**config.mk**
```make
export PLATFORM = asap7
export DESIGN_NAME = blackparrot_fpga_host_mmio_decoder
export DESIGN_NICKNAME = d
export VERILOG_FILES = /design/src/rtl/blackparrot_fpga_host_pkg.sv /design/src/rtl/blackparrot_fpga_host_finish_tracker.sv /design/src/rtl/bsg_fifo_1r1w_small.sv /design/src/rtl/blackparrot_fpga_host_mmio_decoder.sv
export SDC_FILE = /design/constraint.sdc
export NUM_CORES = 1
export LEC_CHECK = 0
export BUFFER_PORTS_ARGS = -buffer_cell BUFx4_ASAP7_75t_R
export CAP_MARGIN = 20
export CELL_PAD_IN_SITES_DETAIL_PLACEMENT = 0
export CELL_PAD_IN_SITES_GLOBAL_PLACEMENT = 1
export CORE_ASPECT_RATIO = 0.7
export CORE_MARGIN = 1.5
export CORE_UTILIZATION = 30
export CORNER = TC
export DETAILED_ROUTE_END_ITERATION = 8
export PLACE_DENSITY = 0.64
export SETUP_SLACK_MARGIN = 40.0
export SYNTH_ARGS = -nofsm -noshare
export SYNTH_HDL_FRONTEND = slang
export SYNTH_HIERARCHICAL = 1
export SYNTH_MINIMUM_KEEP_SIZE = 0
export SYNTH_SLANG_ARGS = --single-unit
```
**constraint.sdc**
```tcl
# times in ps, capacitances in fF
create_clock -name clk_i -period 460 [get_ports clk_i]
set_input_delay 23 -clock clk_i [delete_from_list [all_inputs] [get_ports clk_i]]
set_output_delay 23 -clock clk_i [all_outputs]
set_load 10 [all_outputs]
```
**src/rtl/blackparrot_fpga_host_pkg.sv**
```systemverilog
// Shared definitions for the BlackParrot FPGA host MMIO decoder.
//   - state_e : request-handling FSM states
//   - default MMIO addresses for putchar / getchar / finish
//   - EOF word returned by a non-blocking getchar with no character waiting
package blackparrot_fpga_host_pkg;

  typedef enum logic [2:0] {
    e_addr,
    e_data,
    e_putchar,
    e_getchar,
    e_finish,
    e_fwd_addr,
    e_fwd_data
  } state_e;

  localparam logic [31:0] putchar_addr_gp = 32'h0010_1000;
  localparam logic [31:0] getchar_addr_gp = 32'h0010_0000;
  localparam logic [31:0] finish_base_gp  = 32'h0010_2000;
  localparam logic [31:0] eof_data_gp     = 32'hFFFF_FFFF;

endpackage

```
**src/rtl/blackparrot_fpga_host_finish_tracker.sv**
```systemverilog
// Per-core finish/fail tracking.
//   addr_i         : captured request address; hit_o flags a finish address
//                    for some core i < num_core_p (bits [2:0] ignored)
//   code_i         : finish code; nonzero marks the core as failed
//   set_i          : apply the finish write for the decoded core
//   finish_o/fail_o: sticky per-core flags; all_finished_o = &finish_o
module blackparrot_fpga_host_finish_tracker
  import blackparrot_fpga_host_pkg::*;
#(
  parameter int          num_core_p    = 1,
  parameter logic [31:0] finish_base_p = finish_base_gp
) (
  input  logic                  clk_i,
  input  logic                  reset_i,
  input  logic [31:0]           addr_i,
  input  logic [7:0]            code_i,
  input  logic                  set_i,
  output logic                  hit_o,
  output logic [num_core_p-1:0] finish_o,
  output logic [num_core_p-1:0] fail_o,
  output logic                  all_finished_o
);

  logic [num_core_p-1:0] hit_vec;
  logic [num_core_p-1:0] finish_r, fail_r;

  // One-hot core select: core i owns the 8-byte slot at finish_base_p + 8*i.
  always_comb begin
    hit_vec = '0;
    for (int i = 0; i < num_core_p; i++) begin
      hit_vec[i] = (addr_i[31:3] == (finish_base_p[31:3] + 29'(i)));
    end
  end

  assign hit_o = |hit_vec;

  // Flags are sticky; a repeated finish can only add failure, never clear it.
  always_ff @(posedge clk_i) begin
    if (reset_i) begin
      finish_r <= '0;
      fail_r   <= '0;
    end else if (set_i) begin
      finish_r <= finish_r | hit_vec;
      fail_r   <= fail_r | (hit_vec & {num_core_p{code_i != 8'h00}});
    end
  end

  assign finish_o       = finish_r;
  assign fail_o         = fail_r;
  assign all_finished_o = &finish_r;

endmodule

```
**src/rtl/bsg_fifo_1r1w_small.sv**
```systemverilog
// Small one-read one-write FIFO.
//   v_i/ready_o/data_i : enqueue side (valid/ready, ready independent of v_i)
//   v_o/data_o/yumi_i  : dequeue side (valid/yumi)
// Storage is not reset; only pointers and occupancy are.
module bsg_fifo_1r1w_small #(
  parameter int width_p = 8,
  parameter int els_p   = 16
) (
  input  logic               clk_i,
  input  logic               reset_i,
  input  logic               v_i,
  output logic               ready_o,
  input  logic [width_p-1:0] data_i,
  output logic               v_o,
  output logic [width_p-1:0] data_o,
  input  logic               yumi_i
);

  localparam int ptr_w = (els_p > 1) ? $clog2(els_p) : 1;

  logic [width_p-1:0] mem_r [els_p];
  logic [ptr_w-1:0]   wptr_r, rptr_r;
  logic [ptr_w:0]     count_r;
  logic               enq, deq;

  assign ready_o = (count_r != (ptr_w+1)'(els_p));
  assign v_o     = (count_r != '0);
  assign data_o  = mem_r[rptr_r];
  assign enq     = v_i & ready_o;
  assign deq     = yumi_i & v_o;

  always_ff @(posedge clk_i) begin
    if (reset_i) begin
      wptr_r  <= '0;
      rptr_r  <= '0;
      count_r <= '0;
    end else begin
      if (enq) wptr_r <= (wptr_r == ptr_w'(els_p - 1)) ? '0 : wptr_r + 1'b1;
      if (deq) rptr_r <= (rptr_r == ptr_w'(els_p - 1)) ? '0 : rptr_r + 1'b1;
      case ({enq, deq})
        2'b10:   count_r <= count_r + 1'b1;
        2'b01:   count_r <= count_r - 1'b1;
        default: count_r <= count_r;
      endcase
    end
  end

  always_ff @(posedge clk_i) begin
    if (enq) mem_r[wptr_r] <= data_i;
  end

endmodule

```
**src/rtl/blackparrot_fpga_host_mmio_decoder.sv**
```systemverilog
// Host-side MMIO front-end for BlackParrot.
// Consumes (address, data) word pairs from the MMIO request FIFO, serves
// putchar / getchar / finish locally and forwards every other request to host
// software. Software responses and local getchar responses share one
// response stream (BP keeps at most one MMIO request outstanding).
// Ports:
//   req_*        : request words in (valid/yumi)
//   fwd_*        : forwarded words to software (valid/yumi)
//   host_resp_*  : software responses in (valid/ready)
//   resp_*       : responses to the BP response FIFO (valid/ready)
//   char_out_*   : putchar bytes out of an internal buffer (valid/yumi)
//   char_in_*    : getchar bytes in (valid/yumi)
//   finish_o, fail_o, all_finished_o : sticky per-core completion status
// Build option: BLACKPARROT_FPGA_HOST_GETCHAR_BLOCKING_EN makes getchar wait
// for a character; by default an empty getchar returns EOF immediately.
module blackparrot_fpga_host_mmio_decoder
  import blackparrot_fpga_host_pkg::*;
#(
  parameter int          fifo_data_width_p = 32,
  parameter int          num_core_p        = 1,
  parameter logic [31:0] putchar_addr_p    = putchar_addr_gp,
  parameter logic [31:0] getchar_addr_p    = getchar_addr_gp,
  parameter logic [31:0] finish_base_p     = finish_base_gp,
  parameter int          char_els_p        = 16
) (
  input  logic                         clk_i,
  input  logic                         reset_i,
  input  logic                         req_v_i,
  input  logic [fifo_data_width_p-1:0] req_data_i,
  output logic                         req_yumi_o,
  output logic                         fwd_v_o,
  output logic [fifo_data_width_p-1:0] fwd_data_o,
  input  logic                         fwd_yumi_i,
  input  logic                         host_resp_v_i,
  input  logic [fifo_data_width_p-1:0] host_resp_data_i,
  output logic                         host_resp_ready_and_o,
  output logic                         resp_v_o,
  output logic [fifo_data_width_p-1:0] resp_data_o,
  input  logic                         resp_ready_and_i,
  output logic                         char_out_v_o,
  output logic [7:0]                   char_out_data_o,
  input  logic                         char_out_yumi_i,
  input  logic                         char_in_v_i,
  input  logic [7:0]                   char_in_data_i,
  output logic                         char_in_yumi_o,
  output logic [num_core_p-1:0]        finish_o,
  output logic [num_core_p-1:0]        fail_o,
  output logic                         all_finished_o
);

  state_e                       state_r, state_n;
  logic [fifo_data_width_p-1:0] addr_r, data_r;
  logic                         char_v, char_ready, char_fifo_v;
  logic                         finish_set, finish_hit;

  always_comb begin
    state_n               = state_r;
    req_yumi_o            = 1'b0;
    fwd_v_o               = 1'b0;
    fwd_data_o            = addr_r;
    resp_v_o              = host_resp_v_i;
    resp_data_o           = host_resp_data_i;
    host_resp_ready_and_o = resp_ready_and_i;
    char_in_yumi_o        = 1'b0;
    char_v                = 1'b0;
    finish_set            = 1'b0;

    case (state_r)
      e_addr: begin
        req_yumi_o = req_v_i;
        if (req_v_i) state_n = e_data;
      end
      e_data: begin
        req_yumi_o = req_v_i;
        if (req_v_i) begin
          if (addr_r == putchar_addr_p)      state_n = e_putchar;
          else if (addr_r == getchar_addr_p) state_n = e_getchar;
          else if (finish_hit)               state_n = e_finish;
          else                               state_n = e_fwd_addr;
        end
      end
      e_putchar: begin
        char_v = 1'b1;
        if (char_ready) state_n = e_addr;
      end
      e_getchar: begin
        // The response port belongs to the local getchar here.
        host_resp_ready_and_o = 1'b0;
        if (char_in_v_i) begin
          resp_v_o       = 1'b1;
          resp_data_o    = {{(fifo_data_width_p-8){1'b0}}, char_in_data_i};
          char_in_yumi_o = resp_ready_and_i;
          if (resp_ready_and_i) state_n = e_addr;
        end else begin
`ifdef BLACKPARROT_FPGA_HOST_GETCHAR_BLOCKING_EN
          resp_v_o    = 1'b0;
          resp_data_o = {{(fifo_data_width_p-8){1'b0}}, char_in_data_i};
`else
          resp_v_o    = 1'b1;
          resp_data_o = eof_data_gp;
          if (resp_ready_and_i) state_n = e_addr;
`endif
        end
      end
      e_finish: begin
        finish_set = 1'b1;
        state_n    = e_addr;
      end
      e_fwd_addr: begin
        fwd_v_o    = 1'b1;
        fwd_data_o = addr_r;
        if (fwd_yumi_i) state_n = e_fwd_data;
      end
      e_fwd_data: begin
        fwd_v_o    = 1'b1;
        fwd_data_o = data_r;
        if (fwd_yumi_i) state_n = e_addr;
      end
      default: state_n = e_addr;
    endcase

    // Nothing is offered or consumed while reset is held.
    if (reset_i) begin
      state_n               = e_addr;
      req_yumi_o            = 1'b0;
      fwd_v_o               = 1'b0;
      resp_v_o              = 1'b0;
      host_resp_ready_and_o = 1'b0;
      char_in_yumi_o        = 1'b0;
      char_v                = 1'b0;
      finish_set            = 1'b0;
    end
  end

  always_ff @(posedge clk_i) begin
    if (reset_i) state_r <= e_addr;
    else         state_r <= state_n;
  end

  // Request words are held without reset; the FSM restart alone discards a
  // partially received request.
  always_ff @(posedge clk_i) begin
    if (req_yumi_o && (state_r == e_addr)) addr_r <= req_data_i;
    if (req_yumi_o && (state_r == e_data)) data_r <= req_data_i;
  end

  bsg_fifo_1r1w_small #(
    .width_p(8),
    .els_p  (char_els_p)
  ) char_fifo (
    .clk_i  (clk_i),
    .reset_i(reset_i),
    .v_i    (char_v),
    .ready_o(char_ready),
    .data_i (data_r[7:0]),
    .v_o    (char_fifo_v),
    .data_o (char_out_data_o),
    .yumi_i (char_out_yumi_i)
  );

  assign char_out_v_o = char_fifo_v & ~reset_i;

  blackparrot_fpga_host_finish_tracker #(
    .num_core_p   (num_core_p),
    .finish_base_p(finish_base_p)
  ) finish_tracker (
    .clk_i         (clk_i),
    .reset_i       (reset_i),
    .addr_i        (addr_r[31:0]),
    .code_i        (data_r[7:0]),
    .set_i         (finish_set),
    .hit_o         (finish_hit),
    .finish_o      (finish_o),
    .fail_o        (fail_o),
    .all_finished_o(all_finished_o)
  );

endmodule

```
==> impl_metrics.xml, run 1 <==
<?xml version="1.0" encoding="UTF-8"?>
<metrics>
  <group name="die">
    <metric name="floorplan.die_area" unit="um2">659</metric>
    <metric name="io_pins" unit="">161</metric>
    <metric name="die_h" unit="um">21.9</metric>
    <metric name="die_w" unit="um">30.0</metric>
    <metric name="floorplan.rows" unit="">69</metric>
    <metric name="core_area" unit="um2">503</metric>
    <metric name="initial_core_utilization" unit="">0.305</metric>
  </group>
  <group name="drt">
    <metric name="vias_per_cell" unit="">6.90</metric>
    <metric name="detail_route.wirelength" unit="um">3710</metric>
    <metric name="route.vias.total" unit="">11075</metric>
    <metric name="remaining_drc_errors" unit="">0</metric>
    <metric name="wl_per_cell" unit="um">2.31</metric>
    <metric name="m2_routed_length" unit="um">1690</metric>
    <metric name="routed-wl-m4" unit="um">282</metric>
    <metric name="dr.pass1.iters" unit="">3</metric>
    <metric name="detail-route-antenna-nets" unit="">0</metric>
    <metric name="initial_drt_markers" unit="">177</metric>
    <metric name="dr_wl_m3" unit="um">1580</metric>
  </group>
  <group name="timing">
    <metric name="timing.max_slew.rel_slack" unit="">0.427</metric>
    <metric name="skew" unit="ps">6.30</metric>
    <metric name="setup_viol_count_final" unit="">0</metric>
    <metric name="post-route-period-util" unit="">0.884</metric>
    <metric name="final_max_slew_viol_count" unit="">0</metric>
    <metric name="fin_setup_tns" unit="ps">0</metric>
    <metric name="worst_pin_slew" unit="ps">183</metric>
    <metric name="worst_hold_slack" unit="ps">5.82</metric>
    <metric name="hold_viol" unit="">0</metric>
    <metric name="finalCriticalPeriod" unit="ps">407</metric>
    <metric name="rsz_0062_raised_after_global_routing" unit="">yes</metric>
    <metric name="setup_ws" unit="ps">53.4</metric>
    <metric name="maxClockFrequency" unit="GHz">2.46</metric>
  </group>
  <group name="setup_path">
    <metric name="type_of_the_worst_setup_path" unit="">reg -&gt; out</metric>
    <metric name="arrival" unit="ps">384</metric>
    <metric name="cp_num_cells" unit="">6</metric>
    <metric name="startpoint_class_of_the_critical_path" unit="">flop</metric>
    <metric name="worst-r2r-cell-count" unit="">13</metric>
    <metric name="critical_path.max_stage_delay" unit="ps">76</metric>
    <metric name="dominant_cell_type_by_count_on_the_critical_path" unit="">AO21x1_ASAP7_75t_R</metric>
    <metric name="critPathTopFamily" unit="">compound AO/OA/AOI/OAI gates</metric>
    <metric name="cp_num_buf_inv" unit="">2</metric>
    <metric name="critical_path_peak_fanout" unit="">41</metric>
    <metric name="required" unit="ps">437</metric>
    <metric name="worstPathCellList" unit="">BUFx6f, OA211x2, AO21x1, AO21x1, AO21x1, BUFx4</metric>
    <metric name="cpMaxStageDelayCell" unit="">DFFHQNx3_ASAP7_75t_R</metric>
    <metric name="cp-end-kind" unit="">output port</metric>
  </group>
  <group name="synthesis">
    <metric name="synth_largest_type_area_fraction" unit="">0.406</metric>
    <metric name="synth_cells" unit="">1246</metric>
    <metric name="asyncSetResetFlopFracSynth" unit="">0</metric>
    <metric name="post-synth-top-count-cell" unit="">AO21x1_ASAP7_75t_R</metric>
    <metric name="ys_seq_area_frac" unit="">0.406</metric>
    <metric name="syn_avg_cell_area" unit="um2">0.123</metric>
    <metric name="synth_top_cells_by_area" unit="">DFFHQNx1_ASAP7_75t_R (41%), AO21x1_ASAP7_75t_R (13%), NOR2x1_ASAP7_75t_R (10%)</metric>
    <metric name="syn-num-nets" unit="">1328</metric>
    <metric name="netlist_area" unit="um2">154</metric>
    <metric name="synth_common_cells" unit="">AO21x1_ASAP7_75t_R (222), DFFHQNx1_ASAP7_75t_R (214), NOR2x1_ASAP7_75t_R (182)</metric>
    <metric name="postSynth.topFlopCell" unit="">DFFHQNx1_ASAP7_75t_R</metric>
    <metric name="synth-seq-cells" unit="">214</metric>
    <metric name="yosysTopAreaCell" unit="">DFFHQNx1_ASAP7_75t_R</metric>
    <metric name="synth.distinct_cells" unit="">41</metric>
    <metric name="yosys_warnings" unit="">34</metric>
  </group>
  <group name="global_route">
    <metric name="grt_first_pass_wirelength" unit="um">5490</metric>
    <metric name="first_global_vias" unit="">9797</metric>
    <metric name="pin_count_of_the_biggest_net_entering_global_routing" unit="">65</metric>
    <metric name="globalRouteOverflowTotal" unit="">0</metric>
    <metric name="gr_usage_total" unit="">0.0651</metric>
  </group>
  <group name="clocking">
    <metric name="tritoncts_clock_tree" unit="">built</metric>
    <metric name="maximum_root_to_sink_buffer_count" unit="">3</metric>
    <metric name="cts-root-buf" unit="">BUFx8_ASAP7_75t_R</metric>
    <metric name="worst_skew_pair.late_latency" unit="ps">82</metric>
    <metric name="cts-buffers-inserted" unit="">14</metric>
    <metric name="clock_tree.htree_level_count" unit="">1</metric>
    <metric name="clock_sink_count" unit="">214</metric>
    <metric name="clk_transition_reported_paths" unit="ps">16</metric>
  </group>
  <group name="power_and_ir_drop">
    <metric name="leakage" unit="nW">168</metric>
    <metric name="total_power_consumption" unit="mW">2.32</metric>
    <metric name="p_per_area" unit="mW/mm2">12900</metric>
    <metric name="vdd.ir_drop.worst" unit="mV">3.66</metric>
  </group>
  <group name="outcome">
    <metric name="status" unit="">finished clean</metric>
  </group>
  <group name="placed_design">
    <metric name="place.detailed.hpwl" unit="um">2590</metric>
    <metric name="placement.setup.worst_slack" unit="ps">38.8</metric>
    <metric name="post_dp_cell_area" unit="um2">168</metric>
    <metric name="port_buffers" unit="">160</metric>
    <metric name="finalWeightedCongestion" unit="">0.546</metric>
  </group>
  <group name="run">
    <metric name="timing.max_cap.violations" unit="">0</metric>
  </group>
  <group name="min_path">
    <metric name="worst_hold_path_type" unit="">in -&gt; reg</metric>
    <metric name="worst_hold_path.num_cells" unit="">4</metric>
  </group>
  <group name="finish">
    <metric name="antenna_cells_inserted" unit="">0</metric>
    <metric name="finish.instance_area" unit="um2">180</metric>
    <metric name="nets" unit="">1505</metric>
    <metric name="layout-drive-gt1-share" unit="">0.328</metric>
    <metric name="area_delta_synth_final" unit="%">17.2</metric>
  </group>
</metrics>
## worst register-to-register path, stage by stage, from the launching register on
cell and delay [ps]:
DFFHQNx2_ASAP7_75t_R 65, INVx3_ASAP7_75t_R 17, AND4x2_ASAP7_75t_R 46, INVx3_ASAP7_75t_R 13, NOR2x1_ASAP7_75t_R 17, NOR2x1_ASAP7_75t_R 20, FAx1_ASAP7_75t_R 24, INVx1_ASAP7_75t_R 22
FAx1_ASAP7_75t_R 45, BUFx3_ASAP7_75t_R 31, OA221x2_ASAP7_75t_R 22, AO31x2_ASAP7_75t_R 24, XNOR2x2_ASAP7_75t_R 34, AND2x2_ASAP7_75t_R 19
## metal layers
layer,share of wire,track usage
M2,0.46,0.167
M3,0.43,0.117
M4,0.076,0.0218
M5,0.043,0.0141
M6,0,0
M7,0,0
## per-stage QoR
| stage | utilization | std cells |
|---|---|---|
| floorplan | - | 1246 |
| detailed placement | 0.335 | 1502 |
| global route | 0.358 | 1604 |
| global placement | 0.335 | 1502 |
| CTS | 0.356 | 1597 |
| finish | 0.358 | 1604 |
## timing repair
item                                   4_1_cts  5_1_grt
pin swaps                                    1        9
hold buffers                                69        0
endpoints found under the hold margin       68        0
cloned                                       0        0
setup endpoints to repair                   42       16
gates resized for setup                      7        7
setup buffers                                2        7
## path summary, 6_finish.rpt
| path | to | slack [ps] | from |
|---|---|---|---|
| max | char_out_data_o[3] | 53 | flop |
| min | data_r[22]$_DFFE_PP_ | 6 | req_data_i[22] |
| max reg2reg | char_fifo/count_r[3]$_SDFFE_PP0P_ | 58 | state_r[1]$_SDFFE_PP0P_ |
| min reg2reg | finish_tracker/fail_o$_SDFFE_PP0P_ | 52 | finish_tracker/fail_o$_SDFFE_PP0P_ |
## placed cells by master, fill, tap and decap left out, types with 5 or more instances in the layout
cell	instances
AND2x2_ASAP7_75t_R	10
AND3x1_ASAP7_75t_R	24
AND4x1_ASAP7_75t_R	13
AND5x1_ASAP7_75t_R	5
AO21x1_ASAP7_75t_R	222
AO21x2_ASAP7_75t_R	15
BUFx16f_ASAP7_75t_R	12
BUFx2_ASAP7_75t_R	73
BUFx3_ASAP7_75t_R	21
BUFx4_ASAP7_75t_R	160
DFFHQNx1_ASAP7_75t_R	212
INVx1_ASAP7_75t_R	125
NAND2x1_ASAP7_75t_R	115
NOR2x1_ASAP7_75t_R	182
OA211x2_ASAP7_75t_R	61
OA21x2_ASAP7_75t_R	66
OAI21x1_ASAP7_75t_R	9
OR2x2_ASAP7_75t_R	11
OR3x1_ASAP7_75t_R	22
OR4x1_ASAP7_75t_R	12
OR5x1_ASAP7_75t_R	6
XNOR2x2_ASAP7_75t_R	5
## flip-flops by register name, indices dropped and copies added, names as in the netlist, named ones only
| register | flops |
|---|---|
| state_r | 3 |
| finish_tracker/all_finished_o | 1 |
| finish_tracker/fail_o | 1 |
| char_fifo/mem_r | 128 |
| char_fifo/rptr_r | 4 |
| addr_r | 32 |
| data_r | 32 |
| char_fifo/count_r | 5 |
| char_fifo/wptr_r | 4 |
## cell type report
type,instances,area (um2)
clock buffers,23,5.31
clock inverters,1,0.350
fillers,2464,323
inverters,131,5.93
multi-input cells,806,76.8
flip-flops and latches,214,62.4
well taps,173,5.04
repair buffers,256,24.2
## cell families (layout without fill, tap and decap cells)
family | after synthesis | in the layout | share of synthesized area
xor gates and xnor gates | 6 | 6 | 0.00626
AOI/OAI and AO/OA | 383 | 383 | 0.243
DFF | 214 | 214 | 0.406
and+or+nand+nor | 415 | 415 | 0.247
adders and majority gates | 2 | 2 | 0.00266
buffers and inverters | 226 | 411 | 0.0942
## where the power goes
part	internal [mW]	leakage, nW	switching [mW]
logic	0.441	113	0.602
registers	0.740	47.0	0.0953
clock network	0.238	8.19	0.200
No activity file was read; power rests on OpenSTA's default activity.
==> run 2, diff against run 1 <==
CORE_MARGIN = unset   (was 1.5)
GPL_TIMING_DRIVEN = 0   (was unset)
clock period = 370 ps   (was 460 ps; I/O delays follow)
==> run 2 against run 1 <==
The run now ends with setup timing unresolved. Utilization increased by 7.7 points. Sequential cell count unchanged. Sequential share of layout area decreased by 6.1 points. First-iteration DRC count increased by 12%. Via count increased by 16%. Combinational power increased by 54%. Critical path depth increased by 2. Die area decreased by 7.7%. Wire length increased by 20%. Final area increased by 22%. Critical endpoint is now char_out_data_o[2]. Largest cell class unchanged.
==> impl_metrics.xml, run 2 (synthesized netlist as in run 1, its figures left out) <==
<?xml version="1.0" encoding="UTF-8"?>
<metrics>
  <group name="setup_path">
    <metric name="type_of_the_worst_setup_path" unit="">reg -&gt; out</metric>
    <metric name="startpoint_class_of_the_critical_path" unit="">flop</metric>
    <metric name="arrival" unit="ps">364</metric>
    <metric name="cpMaxStageDelayCell" unit="">DFFHQNx2_ASAP7_75t_R</metric>
    <metric name="critical_path.max_stage_delay" unit="ps">74</metric>
    <metric name="critical_path_peak_fanout" unit="">10</metric>
    <metric name="dominant_cell_type_by_count_on_the_critical_path" unit="">BUFx6f_ASAP7_75t_R</metric>
    <metric name="worst-r2r-cell-count" unit="">14</metric>
    <metric name="worstReg2RegStart" unit="">state_r[0]$_SDFFE_PP0P_</metric>
    <metric name="cp-end-kind" unit="">output port</metric>
    <metric name="worstPathCellList" unit="">BUFx6f, BUFx12f, NAND2x1, OA211x2, OR3x1, AND3x1, AO21x1, BUFx6f</metric>
    <metric name="required" unit="ps">352</metric>
  </group>
  <group name="timing">
    <metric name="setup_ws" unit="ps">-13.0</metric>
    <metric name="maxClockFrequency" unit="GHz">2.61</metric>
    <metric name="post-route-period-util" unit="">1.04</metric>
    <metric name="rsz_0062_raised_after_global_routing" unit="">yes</metric>
    <metric name="hold_viol" unit="">0</metric>
    <metric name="timing.max_slew.rel_slack" unit="">0.749</metric>
    <metric name="finalCriticalPeriod" unit="ps">383</metric>
    <metric name="worst_pin_slew" unit="ps">80.4</metric>
    <metric name="skew" unit="ps">7.89</metric>
    <metric name="final_max_slew_viol_count" unit="">0</metric>
    <metric name="setup_viol_count_final" unit="">19</metric>
  </group>
  <group name="outcome">
    <metric name="status" unit="">finished, violations left</metric>
    <metric name="failed_checks" unit="">setup timing</metric>
  </group>
  <group name="die">
    <metric name="die_h" unit="um">20.9</metric>
    <metric name="floorplan.rows" unit="">69</metric>
    <metric name="initial_core_utilization" unit="">0.305</metric>
    <metric name="core_area" unit="um2">503</metric>
    <metric name="die_w" unit="um">29.0</metric>
    <metric name="io_pins" unit="">161</metric>
    <metric name="floorplan.die_area" unit="um2">608</metric>
  </group>
  <group name="global_route">
    <metric name="grtUsagem3" unit="">0.145</metric>
    <metric name="globalRouteOverflowTotal" unit="">0</metric>
    <metric name="first_global_vias" unit="">11310</metric>
    <metric name="gr-usage-m4" unit="">0.0183</metric>
    <metric name="busiest_layer" unit="">M2</metric>
    <metric name="m2_usage" unit="">0.229</metric>
    <metric name="gr_usage_total" unit="">0.0843</metric>
    <metric name="pin_count_of_the_biggest_net_entering_global_routing" unit="">24</metric>
    <metric name="grt_first_pass_wirelength" unit="um">6350</metric>
  </group>
  <group name="clocking">
    <metric name="worst_skew_pair.late_latency" unit="ps">83</metric>
    <metric name="cts-buffers-inserted" unit="">14</metric>
    <metric name="maximum_root_to_sink_buffer_count" unit="">3</metric>
    <metric name="clk_transition_reported_paths" unit="ps">16</metric>
    <metric name="tritoncts_clock_tree" unit="">built</metric>
    <metric name="clock_tree.htree_level_count" unit="">1</metric>
    <metric name="clock_sink_count" unit="">214</metric>
    <metric name="cts-root-buf" unit="">BUFx8_ASAP7_75t_R</metric>
  </group>
  <group name="drt">
    <metric name="remaining_drc_errors" unit="">0</metric>
    <metric name="vias_per_cell" unit="">6.95</metric>
    <metric name="initial_drt_markers" unit="">198</metric>
    <metric name="wl_per_cell" unit="um">2.42</metric>
    <metric name="detail_route.wirelength" unit="um">4470</metric>
    <metric name="route.vias.total" unit="">12842</metric>
    <metric name="detail-route-antenna-nets" unit="">0</metric>
    <metric name="dr.pass1.iters" unit="">3</metric>
  </group>
  <group name="finish">
    <metric name="layout_common_cells" unit="">AO21x1_ASAP7_75t_R (221), DFFHQNx1_ASAP7_75t_R (210), BUFx6f_ASAP7_75t_R (164), NOR2x1_ASAP7_75t_R (163), BUFx2_ASAP7_75t_R (161)</metric>
    <metric name="regMostFlops" unit="">char_fifo/mem_r</metric>
    <metric name="number_of_flip_flops_under_the_largest_register_name" unit="">128</metric>
    <metric name="layout-drive-gt1-share" unit="">0.466</metric>
    <metric name="mostFrequentLayoutCell" unit="">AO21x1_ASAP7_75t_R</metric>
    <metric name="fillerInstances" unit="">2524</metric>
    <metric name="top_regs" unit="">char_fifo/mem_r: 128 flops, addr_r: 32 flops, data_r: 32 flops</metric>
    <metric name="area_delta_synth_final" unit="%">42.5</metric>
    <metric name="nets" unit="">1751</metric>
    <metric name="antenna_cells_inserted" unit="">0</metric>
  </group>
  <group name="placed_design">
    <metric name="finalWeightedCongestion" unit="">0.590</metric>
    <metric name="place.detailed.hpwl" unit="um">3140</metric>
    <metric name="placement.setup.worst_slack" unit="ps">-71.7</metric>
    <metric name="port_buffers" unit="">160</metric>
  </group>
  <group name="run">
    <metric name="timing.max_cap.violations" unit="">0</metric>
  </group>
  <group name="power_and_ir_drop">
    <metric name="leakage" unit="nW">256</metric>
    <metric name="vdd.ir_drop.worst" unit="mV">4.32</metric>
    <metric name="total_power_consumption" unit="mW">3.20</metric>
    <metric name="p_per_area" unit="mW/mm2">14600</metric>
  </group>
  <group name="min_path">
    <metric name="worst_hold_path_type" unit="">in -&gt; reg</metric>
    <metric name="worst_hold_path.num_cells" unit="">6</metric>
    <metric name="worstHoldStart" unit="">req_v_i</metric>
  </group>
</metrics>
==> run 2: layout make-up <==
class / count / area, um2 / share of cell area
clock buffer: 20 / 5.04 / 0.0230
sequential: 214 / 62.5 / 0.285
inverter: 131 / 6.05 / 0.0276
timing repair buffer: 407 / 45.3 / 0.207
clock inverter: 2 / 0.481 / 0.00220
multi-input combinational: 806 / 80.5 / 0.368
buffer: 95 / 14.0 / 0.0641
tap: 173 / 5.04 / 0.0230
==> run 2: what timing repair did <==
item,in CTS,in global routing
pin swaps,34,8
gates resized for setup,326,144
setup endpoints to repair,206,155
endpoints found under the hold margin,71,4
gates cloned,12,15
hold buffers,128,4
setup buffers,37,51
==> run 2: worst paths after layout <==
kind	to	slack [ps]
worst max register to register	char_fifo/count_r[3]$_SDFFE_PP0P_	-13
worst max-delay path	char_out_data_o[2]	-13
worst min register to register	finish_tracker/all_finished_o$_SDFFE_PP0P_	53
worst min-delay path	state_r[1]$_SDFFE_PP0P_	8
==> run 2: report_power, final <==
part | switching [mW] | internal, mW | leakage [nW] | total [mW]
clock network | 0.250 | 0.287 | 8.06 | 0.538
logic | 0.849 | 0.747 | 201 | 1.60
registers | 0.143 | 0.920 | 47.0 | 1.06
==> run 2: routing by layer <==
layer	routed length, um	up-vias
M1	-	4955
M2	2050	7009
M3	1860	679
M4	337	199
M5	221	0
M6	0	0
M7	0	-
==> run 2: through the flow <==
stage	utilization	hold WS (ps)	area (um2)	std cells	setup TNS, ps
after floorplan	-	13.2	154	1246	-42.2
after global placement	0.348	45.6	175	1579	-86.2
after detailed placement	0.348	46.7	175	1579	-92.8
after CTS	0.407	0.0770	204	1778	-96.3
after global routing	0.435	5.73	219	1848	-550
final	0.435	8.02	219	1848	-111
==> run 2: worst max-delay path, delay by kind of cell, from the launching register on <==
family	cells	cell delay, ps
buffers and inverters	3	79
DFF	1	74
AOI/OAI and AO/OA	2	63
and+or+nand+nor	3	61
==> run 3, diff against run 2 <==
ABC_AREA = 1   (was unset)
PLACE_DENSITY = 0.63   (was 0.64)
==> run 3 against run 2 <==
Maximum frequency grew 1.3%. Die area rose by 14%. Register-to-register slack improved by 5 ps. Clock skew rose by 0.61 ps. Clock power rose by 4.6%. Cell count grew 14%. Worst setup slack improved by 4.9 ps. Sequential share of layout area down 1.8 points. Synthesized area up 16%. The flow still finishes with violations (setup timing). Utilization down 3.7 points. First-iteration DRC count grew 13%. Non-clock buffer count decreased by 31.
==> impl_metrics.xml, run 3 <==
<?xml version="1.0" encoding="UTF-8"?>
<metrics>
  <group name="outcome">
    <metric name="status" unit="">finished, violations left</metric>
    <metric name="failed_checks" unit="">setup timing</metric>
  </group>
  <group name="drt">
    <metric name="vias_per_cell" unit="">6.82</metric>
    <metric name="wl_per_cell" unit="um">2.50</metric>
    <metric name="initial_drt_markers" unit="">224</metric>
    <metric name="dr.pass1.iters" unit="">3</metric>
    <metric name="detail_route.wirelength" unit="um">5270</metric>
    <metric name="route.vias.total" unit="">14383</metric>
    <metric name="detail-route-antenna-nets" unit="">0</metric>
    <metric name="remaining_drc_errors" unit="">0</metric>
  </group>
  <group name="timing">
    <metric name="maxClockFrequency" unit="GHz">2.64</metric>
    <metric name="timing.max_slew.rel_slack" unit="">0.578</metric>
    <metric name="hold_viol" unit="">0</metric>
    <metric name="skew" unit="ps">8.50</metric>
    <metric name="finalCriticalPeriod" unit="ps">378</metric>
    <metric name="rsz_0062_raised_after_global_routing" unit="">yes</metric>
    <metric name="setup_viol_count_final" unit="">2</metric>
    <metric name="post-route-period-util" unit="">1.02</metric>
    <metric name="final_max_slew_viol_count" unit="">0</metric>
    <metric name="worst_pin_slew" unit="ps">135</metric>
    <metric name="setup_ws" unit="ps">-8.10</metric>
    <metric name="fin_setup_tns" unit="ps">-12.8</metric>
  </group>
  <group name="synthesis">
    <metric name="post-synth-top-count-cell" unit="">NOR2x1_ASAP7_75t_R</metric>
    <metric name="yosysTopAreaCell" unit="">DFFHQNx1_ASAP7_75t_R</metric>
    <metric name="syn-num-nets" unit="">1611</metric>
    <metric name="synth_cells" unit="">1529</metric>
    <metric name="syn_avg_cell_area" unit="um2">0.116</metric>
    <metric name="ys_seq_area_frac" unit="">0.351</metric>
    <metric name="synth.distinct_cells" unit="">36</metric>
    <metric name="netlist_area" unit="um2">178</metric>
    <metric name="synth_top_cells_by_area" unit="">DFFHQNx1_ASAP7_75t_R (35%), NOR2x1_ASAP7_75t_R (17%), AO21x1_ASAP7_75t_R (11%)</metric>
    <metric name="postSynth.topFlopCell" unit="">DFFHQNx1_ASAP7_75t_R</metric>
    <metric name="synth_common_cells" unit="">NOR2x1_ASAP7_75t_R (356), AO21x1_ASAP7_75t_R (228), DFFHQNx1_ASAP7_75t_R (214)</metric>
    <metric name="asyncSetResetFlopFracSynth" unit="">0</metric>
    <metric name="yosys_warnings" unit="">34</metric>
    <metric name="synth-seq-cells" unit="">214</metric>
    <metric name="synth_largest_type_area_fraction" unit="">0.351</metric>
  </group>
  <group name="die">
    <metric name="floorplan.die_area" unit="um2">696</metric>
    <metric name="initial_core_utilization" unit="">0.303</metric>
    <metric name="die_h" unit="um">22.4</metric>
    <metric name="die_w" unit="um">31.1</metric>
    <metric name="floorplan.rows" unit="">75</metric>
    <metric name="io_pins" unit="">161</metric>
    <metric name="core_area" unit="um2">588</metric>
  </group>
  <group name="setup_path">
    <metric name="startpoint_class_of_the_critical_path" unit="">flop</metric>
    <metric name="critical_path.max_stage_delay" unit="ps">59</metric>
    <metric name="worstPathCellList" unit="">INVx2, NAND3x2, NOR2x1, INVx2, AOI21x1, BUFx6f, INVx6, NAND2x2, INVx3, FAx1, INVx1, FAx1, XOR2x2, AND3x1, NOR2x1, AOI21x1</metric>
    <metric name="type_of_the_worst_setup_path" unit="">reg -&gt; reg</metric>
    <metric name="required" unit="ps">435</metric>
    <metric name="cpMaxStageDelayCell" unit="">DFFHQNx1_ASAP7_75t_R</metric>
    <metric name="critical_path_peak_fanout" unit="">4</metric>
    <metric name="cp-end-kind" unit="">flop</metric>
    <metric name="arrival" unit="ps">443</metric>
  </group>
  <group name="run">
    <metric name="timing.max_cap.violations" unit="">0</metric>
  </group>
  <group name="clocking">
    <metric name="cts-root-buf" unit="">BUFx8_ASAP7_75t_R</metric>
    <metric name="clock_tree.htree_level_count" unit="">1</metric>
    <metric name="cts-buffers-inserted" unit="">15</metric>
    <metric name="maximum_root_to_sink_buffer_count" unit="">3</metric>
    <metric name="clock_sink_count" unit="">214</metric>
    <metric name="tritoncts_clock_tree" unit="">built</metric>
    <metric name="clk_transition_reported_paths" unit="ps">16</metric>
    <metric name="worst_skew_pair.late_latency" unit="ps">86</metric>
  </group>
  <group name="placed_design">
    <metric name="finalWeightedCongestion" unit="">0.570</metric>
    <metric name="port_buffers" unit="">160</metric>
    <metric name="place.detailed.hpwl" unit="um">3780</metric>
    <metric name="placement.setup.worst_slack" unit="ps">-60.5</metric>
  </group>
  <group name="global_route">
    <metric name="grt_first_pass_wirelength" unit="um">7630</metric>
    <metric name="globalRouteOverflowTotal" unit="">0</metric>
    <metric name="gr_usage_total" unit="">0.0885</metric>
    <metric name="first_global_vias" unit="">13142</metric>
    <metric name="pin_count_of_the_biggest_net_entering_global_routing" unit="">22</metric>
  </group>
  <group name="power_and_ir_drop">
    <metric name="p_per_area" unit="mW/mm2">15700</metric>
    <metric name="leakage" unit="nW">248</metric>
    <metric name="vdd.ir_drop.worst" unit="mV">4.64</metric>
  </group>
  <group name="finish">
    <metric name="top_regs" unit="">char_fifo/mem_r: 128 flops, addr_r: 32 flops, data_r: 32 flops</metric>
    <metric name="mostFrequentLayoutCell" unit="">NOR2x1_ASAP7_75t_R</metric>
    <metric name="fillerInstances" unit="">2953</metric>
    <metric name="antenna_cells_inserted" unit="">0</metric>
    <metric name="regMostFlops" unit="">char_fifo/mem_r</metric>
    <metric name="layout_common_cells" unit="">NOR2x1_ASAP7_75t_R (323), AO21x1_ASAP7_75t_R (228), DFFHQNx1_ASAP7_75t_R (210), INVx1_ASAP7_75t_R (199), BUFx2_ASAP7_75t_R (162)</metric>
    <metric name="layout-drive-gt1-share" unit="">0.339</metric>
    <metric name="area_delta_synth_final" unit="%">31.5</metric>
    <metric name="number_of_flip_flops_under_the_largest_register_name" unit="">128</metric>
    <metric name="nets" unit="">1995</metric>
  </group>
  <group name="min_path">
    <metric name="worst_hold_path_type" unit="">in -&gt; reg</metric>
  </group>
</metrics>
## run 3: worst paths after layout
kind,depth (start not counted),slack (ps),endpoint,start
setup / recovery,16,-8,char_fifo/count_r[3]$_SDFFE_PP0P_,state_r[1]$_SDFFE_PP0P_
hold / removal,5,8,state_r[0]$_SDFFE_PP0P_,resp_ready_and_i
setup reg to reg,16,-8,char_fifo/count_r[3]$_SDFFE_PP0P_,state_r[1]$_SDFFE_PP0P_
hold reg to reg,1,53,finish_tracker/fail_o$_SDFFE_PP0P_,finish_tracker/fail_o$_SDFFE_PP0P_
## run 3: cells by family (layout without fill, tap and decap cells)
| family | count (synthesis) | after routing | share of synthesized area |
|---|---|---|---|
| xor gates and xnor gates | 3 | 3 | 0.00270 |
| buffers and inverters | 316 | 709 | 0.111 |
| DFF | 214 | 214 | 0.351 |
| and+or+nand+nor | 550 | 550 | 0.280 |
| AOI/OAI and AO/OA | 444 | 444 | 0.253 |
| adders and majority gates | 2 | 2 | 0.00229 |
## run 3: what timing repair did
item	4_1_cts	5_1_grt
cloned	12	7
resized for setup	317	44
setup endpoints to repair	143	166
hold endpoints to repair	75	0
setup buffers	34	27
hold buffers	127	0
pin swaps	35	33
## run 3: final cells by class
cell class                 count  area (um2)  area share
sequential                   214        62.5       0.267
clock inverter                 6       0.627     0.00268
multi-input combinational    999        98.4       0.421
inverter                     212        9.64      0.0412
clock buffer                  20        5.04      0.0216
buffer                       104        14.1      0.0602
tap                          188        5.48      0.0234
timing repair buffer         367        38.3       0.164
## run 3: routing by layer
metal  global-route usage  vias up  routed length, um  share of wire
M1                      -     5578                  -              -
M3                  0.153      753               2190           0.42
M7                      0        -                  0              0
M4                 0.0250      136                479          0.091
M2                  0.242     7914               2470           0.47
M5                 0.0143        2                124          0.024
M6                      0        0                  0              0
## run 3: worst max-delay path: cells and delay by family (launching register included)
kind | cells | cell delay, ps
buf+inv | 6 | 100
simple gates | 5 | 85
flops | 1 | 59
fa+ha+maj | 2 | 47
xor+xnor | 1 | 40
compound gates | 2 | 24
## run 3: stage by stage
stage | power (mW) | util | hold slack [ps] | instances | cell area (um2)
floorplan | 2.41 | - | 13.2 | 1529 | 178
detailed placement | 2.79 | 0.340 | 45.1 | 1877 | 200
finish | 3.67 | 0.398 | 8.33 | 2110 | 234
global route | 3.77 | 0.398 | 5.32 | 2110 | 234
global placement | 2.79 | 0.340 | 44.9 | 1877 | 200
CTS | 3.62 | 0.389 | 2.52 | 2076 | 229
## run 3: where the power goes
group          internal (mW)  switching, mW
sequential             0.942          0.145
combinational          0.878           1.14
clock                  0.293          0.270
